### src/rtl/cmp_result_monitor.sv
// Result monitor for a 1-bit comparator: saturating per-outcome tallies, run-length
// tracking with a programmable alert threshold, and a sticky malformed-code flag.
module cmp_result_monitor #(
  parameter int CNT_W   = 8,
  parameter int RUN_LEN = 4
) (
  input  logic             clk,
  input  logic             rst,
  input  logic             clr,
  input  logic             in_valid,
  input  logic             gt,
  input  logic             ls,
  input  logic             eq,
  output logic [CNT_W-1:0] gt_cnt,
  output logic [CNT_W-1:0] ls_cnt,
  output logic [CNT_W-1:0] eq_cnt,
  output logic [CNT_W-1:0] run_len,
  output logic [1:0]       cur_code,
  output logic             run_alert,
  output logic             err
);

  localparam logic [CNT_W-1:0] CNT_MAX = {CNT_W{1'b1}};
  localparam logic [CNT_W-1:0] ONE     = CNT_W'(1);
  localparam logic [CNT_W-1:0] RUN_THR = CNT_W'(RUN_LEN);

  typedef enum logic [1:0] {
    IDLE  = 2'b00,
    TRACK = 2'b01,
    ALERT = 2'b10
  } state_e;

  function automatic logic [CNT_W-1:0] sat_inc(input logic [CNT_W-1:0] v);
    return (v == CNT_MAX) ? v : v + ONE;
  endfunction

  state_e           state_q, state_d;
  logic [CNT_W-1:0] gt_cnt_q, gt_cnt_d;
  logic [CNT_W-1:0] ls_cnt_q, ls_cnt_d;
  logic [CNT_W-1:0] eq_cnt_q, eq_cnt_d;
  logic [CNT_W-1:0] run_len_q, run_len_d;
  logic [1:0]       cur_code_q, cur_code_d;
  logic             run_alert_q, run_alert_d;
  logic             err_q, err_d;
  logic [1:0]       code_s;
  logic             one_hot_s;

  // Decode the flag triple into an outcome code; anything not one-hot is malformed.
  always_comb begin
    code_s    = 2'b00;
    one_hot_s = 1'b0;
    case ({gt, ls, eq})
      3'b100:  begin code_s = 2'b01; one_hot_s = 1'b1; end
      3'b010:  begin code_s = 2'b10; one_hot_s = 1'b1; end
      3'b001:  begin code_s = 2'b11; one_hot_s = 1'b1; end
      default: begin code_s = 2'b00; one_hot_s = 1'b0; end
    endcase
  end

  // Next-state: tallies, run tracking and error flag.
  always_comb begin
    state_d    = state_q;
    gt_cnt_d   = gt_cnt_q;
    ls_cnt_d   = ls_cnt_q;
    eq_cnt_d   = eq_cnt_q;
    run_len_d  = run_len_q;
    cur_code_d = cur_code_q;
    err_d      = err_q;
    if (in_valid && one_hot_s) begin
      case (code_s)
        2'b01:   gt_cnt_d = sat_inc(gt_cnt_q);
        2'b10:   ls_cnt_d = sat_inc(ls_cnt_q);
        2'b11:   eq_cnt_d = sat_inc(eq_cnt_q);
        default: gt_cnt_d = gt_cnt_q;
      endcase
      // IDLE holds cur_code 00, which never matches a real outcome.
      if (state_q == IDLE || code_s != cur_code_q) begin
        run_len_d  = ONE;
        cur_code_d = code_s;
        state_d    = TRACK;
      end else begin
        run_len_d = sat_inc(run_len_q);
        state_d   = (run_len_d >= RUN_THR) ? ALERT : TRACK;
      end
    end else if (in_valid) begin
      err_d = 1'b1;
    end else begin
      err_d = err_q;
    end
    run_alert_d = (state_d == ALERT);
  end

  // State and output registers; rst and clr both return to the idle values.
  always_ff @(posedge clk) begin
    if (rst || clr) begin
      state_q     <= IDLE;
      gt_cnt_q    <= '0;
      ls_cnt_q    <= '0;
      eq_cnt_q    <= '0;
      run_len_q   <= '0;
      cur_code_q  <= 2'b00;
      run_alert_q <= 1'b0;
      err_q       <= 1'b0;
    end else begin
      state_q     <= state_d;
      gt_cnt_q    <= gt_cnt_d;
      ls_cnt_q    <= ls_cnt_d;
      eq_cnt_q    <= eq_cnt_d;
      run_len_q   <= run_len_d;
      cur_code_q  <= cur_code_d;
      run_alert_q <= run_alert_d;
      err_q       <= err_d;
    end
  end

  assign gt_cnt    = gt_cnt_q;
  assign ls_cnt    = ls_cnt_q;
  assign eq_cnt    = eq_cnt_q;
  assign run_len   = run_len_q;
  assign cur_code  = cur_code_q;
  assign run_alert = run_alert_q;
  assign err       = err_q;

endmodule
### config.mk
export PLATFORM = asap7
export DESIGN_NAME = cmp_result_monitor
export DESIGN_NICKNAME = d
export VERILOG_FILES = /design/src/rtl/cmp_result_monitor.sv
export SDC_FILE = /design/constraint.sdc
export NUM_CORES = 1
export LEC_CHECK = 0
export BUFFER_PORTS_ARGS = -buffer_cell BUFx2_ASAP7_75t_R
export CORE_MARGIN = 1
export CORE_UTILIZATION = 50
export CORNER = TC
export DETAILED_ROUTE_END_ITERATION = 6
export GPL_TIMING_DRIVEN = 1
export HOLD_SLACK_MARGIN = 10.0
export PLACE_DENSITY = 0.77
export SLEW_MARGIN = 20
export SYNTH_ARGS = -nofsm -noshare
export SYNTH_HDL_FRONTEND = slang
export SYNTH_SLANG_ARGS = --single-unit
### constraint.sdc
# times in ps, capacitances in fF
create_clock -name clk -period 230 [get_ports clk]
set_input_delay 46 -clock clk [delete_from_list [all_inputs] [get_ports clk]]
set_output_delay 46 -clock clk [all_outputs]
set_load 2 [all_outputs]
**Yosys cells after proc, flatten, opt, wreduce, memory -nomap -nowiden**

Index checks and enable logic that the tools add are counted.

- Register bits after elaboration: 38
- Input port bits: 7
- Output and inout bits: 36

- Add/sub/neg operators: 4
- Magnitude comparators: 1
- Eq/ne operators: 12
- Multiplexer cells: 7
- Bitwise gates (word level): 4
- Reduce and logical (&&, ||, !) cells: 10

Operators with widths:

| operator | number |
|---|---|
| $add A8 B1 Y8 const B | 4 |
| $eq A8 B8 Y1 const B | 4 |
| $mux W8 | 2 |
| $reduce_and A3 Y1 | 3 |
| $ge A8 B3 Y1 const B | 1 |
| $eq A2 B2 Y1 const B | 3 |
| $mux W2 | 3 |
| $pmux W2 S3 | 1 |
| $not A1 Y1 | 4 |
| $reduce_and A2 Y1 | 2 |
| $eq A3 B1 Y1 const B | 1 |
| $eq A3 B2 Y1 const B | 1 |
| $eq A3 B3 Y1 const B | 1 |
| $reduce_or A3 Y1 | 1 |
| $eq A2 B1 Y1 const B | 1 |
| $logic_not A2 Y1 | 1 |
| $logic_or A1 B1 Y1 | 2 |
| $ne A2 B2 Y1 | 1 |
| $logic_and A1 B1 Y1 | 1 |
| $mux W1 | 1 |

**Longest topological paths before layout**

- Depth in word-level cells: 7
- Depth in mapped cells: 6

**Worst setup path after synthesis**

No wires, ideal clock.

- Path type: register to register
- From: register eq_cnt_q[3] (netlist: eq_cnt[3])
- To: register eq_cnt_q[3] (netlist: eq_cnt[3])
- Library setup time: 20.3 ps
- Data arrival time: 242.9 ps
- Path slack: -33.2 ps
- Stages on the path, launching flop included: 6
- Buffers on the path: 0
- Clock period less this slack: 263.2 ps
- Cells stage by stage: DFFHQNx1 > OR3x1 > OR4x1 > NAND3x1 > OR3x1 > AND3x1

- Word-level cells in the longest chain between the ends: 3
- Elaborated cells between the ends (all ways): 4

Ends and longest elaborated chain:

| item | RTL line | text |
|---|---|---|
| start: declaration | 40 | `logic [CNT_W-1:0] eq_cnt_q, eq_cnt_d;` |
| start signal: assignment | 108 | `eq_cnt_q <= eq_cnt_d;` |
| branches (longest 3 deep; another with $add A8 B1 Y8) | -- |  |

Parallel ways; which one is timed is not known.
A chain may end at the register's enable or synchronous reset.

**Final worst setup path**

- From: register ls_cnt_q[3] (netlist: ls_cnt[3])
- To: register ls_cnt_q[4] (netlist: ls_cnt[4])

- Word-level cells in the longest chain between the ends: 3
- Elaborated cells between the ends (all ways): 4

Ends and longest elaborated chain:

| item | RTL line | text |
|---|---|---|
| start: declaration | 39 | `logic [CNT_W-1:0] ls_cnt_q, ls_cnt_d;` |
| start signal: assignment | 107 | `ls_cnt_q <= ls_cnt_d;` |
| branches (longest 3 deep; another with $add A8 B1 Y8) | -- |  |

Parallel ways; which one is timed is not known.

==> reports/qor.txt <==
============================================================================================
Count of pins on the block boundary ...........................................           43
Die area ......................................................................  90.61 sq um
Area of the multi-input gates .................................................  15.06 sq um
Fin Clk Skew ..................................................................     5.514 ps
Total Routing Usage GR ........................................................      0.07706
Number of levels the H-tree was split into ....................................            2
Internal reg-to-reg setup slack ...............................................       -13 ps
Starting utilization of the core area .........................................       0.5204
Setup WS pre-CTS ..............................................................    -28.37 ps
Total M4 wirelength after detailed routing ....................................        42 um
Share of the synthesized area in the top cell type ............................       0.3920
Post-synthesis adder-cell area fraction .......................................            0
Worst-case clock buffer depth .................................................            2
Peak VDD IR ...................................................................     2.508 mV
Share of total power in sequential cells ......................................        0.551
Parity-gate share of the synthesized area counting xor and xnor cells .........      0.05725
Layout Nets ...................................................................          335
Clk sink count ................................................................           38
Post-layout total power .......................................................  0.0003556 W
Outcome ....................................................................... finished with violations
Final Cycle Share .............................................................        1.058
Antenna Violating Nets Remaining ..............................................            0
Worst r2r src .................................................................    ls_cnt[3]
Startpoint types ..............................................................         flop
Basic-gate share of the synthesized area counting and, or, nand and nor cells .       0.2878
Ratio of cells with drive above 1 in the final layout .........................       0.4529
Worst reg2reg path endpoint ...................................................    ls_cnt[4]
Clock network fraction of total power .........................................        0.358
Row cnt .......................................................................           27
Final-layout fill cell count ..................................................          279
Cell taking the most area after synthesis .....................................     DFFHQNx1
Vias per cell .................................................................        5.963
Via Count .....................................................................         2284
Dominant cells by area after synthesis ........................................ DFFHQNx1 39%, INVx1 6.3%, XNOR2x2 4.5%, AND2x2 4.3%, AND3x1 4.3%
Routed WL per cell ............................................................     1.402 um
Slew Viols, Final .............................................................            0
Diode insertion count for antenna repair ......................................            0
First-pass DRT Iterations .....................................................            3
Switching share of power ......................................................       0.2397
Number of buffers created by CTS ..............................................            5
CP Capture Type ...............................................................         flop
NetSw ......................................................................... 0.00008525 W
Post-synth cell types .........................................................           30
Tightest Pin Transition .......................................................     64.39 ps
Type of the setup path with the least slack ...................................   reg -> reg
Share of flip-flops with an asynchronous set or reset .........................            0
Wire length of the first global-routing pass ..................................       904 um
Reg area ......................................................................  11.08 sq um
Yosys Warn Count ..............................................................            1
Violations in the final reports ............................................... negative setup slack
Cell with the most instances after synthesis ..................................        INVx1
Startpoint of the most critical setup path ....................................    ls_cnt[3]
Number of synthesized register bits ...........................................           38
Synthesized cell area .........................................................  28.27 sq um
Later-pin clock latency in the skew report ....................................        54 ps
Overall die width .............................................................     9.519 um
Synthesized netlist cell count ................................................          226
Leading register cell type out of synthesis ...................................     DFFHQNx1
Compound-Gate Fraction of Synth Area ..........................................       0.1867
Internal power ................................................................  0.0002703 W
Worst relative slew slack .....................................................       0.7988
Least setup slack across all paths after layout ...............................    -13.43 ps
Min-delay worst type ..........................................................    in -> reg
Detailed placer's ending HPWL .................................................       433 um
M2 WL .........................................................................       210 um
Post-route minimum period .....................................................     243.4 ps
Largest fanout on the critical path ...........................................            4
Buffers added on ports ........................................................           42
Layout overhead on the synthesized area .......................................       36.87%
Clock tree root driver cell ...................................................        BUFx2
Number of nets in the synthesized netlist .....................................          233
Power density of the placed cells ............................................. 9189 mW/mm^2
Dominant combinational cell family by area after synthesis .................... simple AND/OR/NAND/NOR gates
Remaining global-route overflow ...............................................            0
Final Hold Fails ..............................................................            0
Sequential cell area fraction in the yosys report .............................       0.3920
Count of routing violations after the opening detailed-route iteration ........           48
Leakage dissipation ...........................................................     43.01 nW
DRC ...........................................................................            0
RSZ-0062 raised after global routing ..........................................          yes
Sum of M3 wire segment lengths after detailed routing .........................       260 um
Worst setup path endpoint .....................................................    ls_cnt[4]
Sum of routed wire length over all layers .....................................       537 um
Portion of total power attributed to combinational logic ......................        0.091
Final estimated routing congestion in global placement ........................       0.5201
Max-capacitance violation count ...............................................            0
Top cells by instance count after synthesis ................................... 41 x INVx1, 38 x DFFHQNx1, 14 x AND2x2, 14 x AND3x1, 14 x OR3x1
Placed cells ..................................................................          368
Core Footprint ................................................................  54.33 sq um
Highest clock rate ............................................................    4.108 GHz
Die H .........................................................................     9.519 um
Worst path arrival time .......................................................       291 ps
Total of hold buffers inserted after clock tree synthesis .....................            0
Reg clk slew, reported paths ..................................................        38 ps
Filler-free cell count of the finished design .................................          383
Largest net degree at the start of global routing .............................           14
Critical Path RT ..............................................................       278 ps
TritonCTS clock tree ..........................................................         done
Number of global-route vias before repair .....................................         2211
Syn_area_per_cell ............................................................. 0.1251 sq um
Reg2reg path depth ............................................................            5
Number of setup violations in the final report ................................           11
============================================================================================
power groups by stage:
stage / Sequential (W) / Combinational, W / Clock, W
after detailed placement: 0.000205 / 0.0000321 / 0
after floorplan: 0.000205 / 0.0000198 / 0
after CTS: 0.000196 / 0.0000322 / 0.000129
after global placement: 0.000205 / 0.0000319 / 0
final: 0.000196 / 0.0000323 / 0.000127
after global routing: 0.000196 / 0.0000339 / 0.000134
worst min path at each step:
stage                     startpoint  cells past startpoint  slack [ps]        end
after floorplan            gt_cnt[6]                      1          54  gt_cnt[6]
after CTS                   in_valid                      3          29        err
after global routing        in_valid                      3          28        err
after global placement     gt_cnt[6]                      2          67  gt_cnt[6]
final                       in_valid                      3          31        err
after detailed placement   gt_cnt[6]                      2          67  gt_cnt[6]
layout by cell type (no fill, tap or decap), types with 2 or more instances in the layout:
| master | n |
|---|---|
| AND2x2 | 14 |
| AND3x1 | 13 |
| AND3x2 | 2 |
| AND4x1 | 3 |
| AO21x1 | 9 |
| AO32x1 | 3 |
| AOI211x1 | 2 |
| AOI21x1 | 7 |
| BUFx10 | 2 |
| BUFx2 | 46 |
| BUFx3 | 56 |
| BUFx6f | 3 |
| DFFHQNx1 | 38 |
| INVx1 | 40 |
| NAND2x1 | 9 |
| NAND3x1 | 2 |
| NOR2x1 | 12 |
| NOR3x1 | 2 |
| OA211x2 | 5 |
| OA21x2 | 7 |
| OAI21x1 | 9 |
| OR2x2 | 2 |
| OR3x1 | 14 |
| OR4x1 | 8 |
| OR5x1 | 4 |
| XNOR2x2 | 8 |
layout make-up:
| cell class | instances | share of cell area |
|---|---|---|
| clock inverter | 1 | 0.001884 |
| timing repair buffer | 100 | 0.2151 |
| multi-input combinational | 142 | 0.3892 |
| sequential | 38 | 0.2864 |
| clock buffer | 7 | 0.01997 |
| tap | 54 | 0.04069 |
| inverter | 41 | 0.04672 |
per-layer routing:
metal  vias to the layer above  GRT usage  share of wire
M1                         968          -              -
M2                        1177     0.1649           0.39
M3                         104     0.1525           0.48
M4                          35    0.02802          0.078
M5                           0    0.03071          0.043
M6                           0          0              0
M7                           -          0              0
repair_timing:
item	in CTS	in global routing
gates resized for setup	0	3
pin swaps	8	3
setup buffers	1	6
setup endpoints to repair	12	19
cell families after synthesis:
group,Yosys count
compound gates,46
xor+xnor,10
buf+inv,46
flops,38
simple gates,86
sequential cells by signal, indices dropped and copies added, names as in the netlist:
signal and count:
state_q 2, err 1, ls_cnt 8, gt_cnt 8
run_alert 1, run_len 8, eq_cnt 8, cur_code 2
worst max-delay path, stage by stage (launching register included):
cell      delay [ps]
DFFHQNx1          61
OR4x1             47
OR5x1             52
AND3x2            28
XNOR2x2           29
AND2x2            19
per-stage QoR:
stage	hold WS, ps	util	setup TNS (ps)	instance area [sq um]
2_1_floorplan	54.06	-	-199.9	28.30
3_3_place_gp	66.70	0.6838	-406.4	37.15
3_5_place_dp	66.87	0.6838	-459.7	37.15
4_1_cts	29.47	0.7010	-86.92	38.08
5_1_grt	27.50	0.7123	-162.2	38.70
6_report	30.93	0.7123	-83.09	38.70
(Power assumes the default switching activity.)
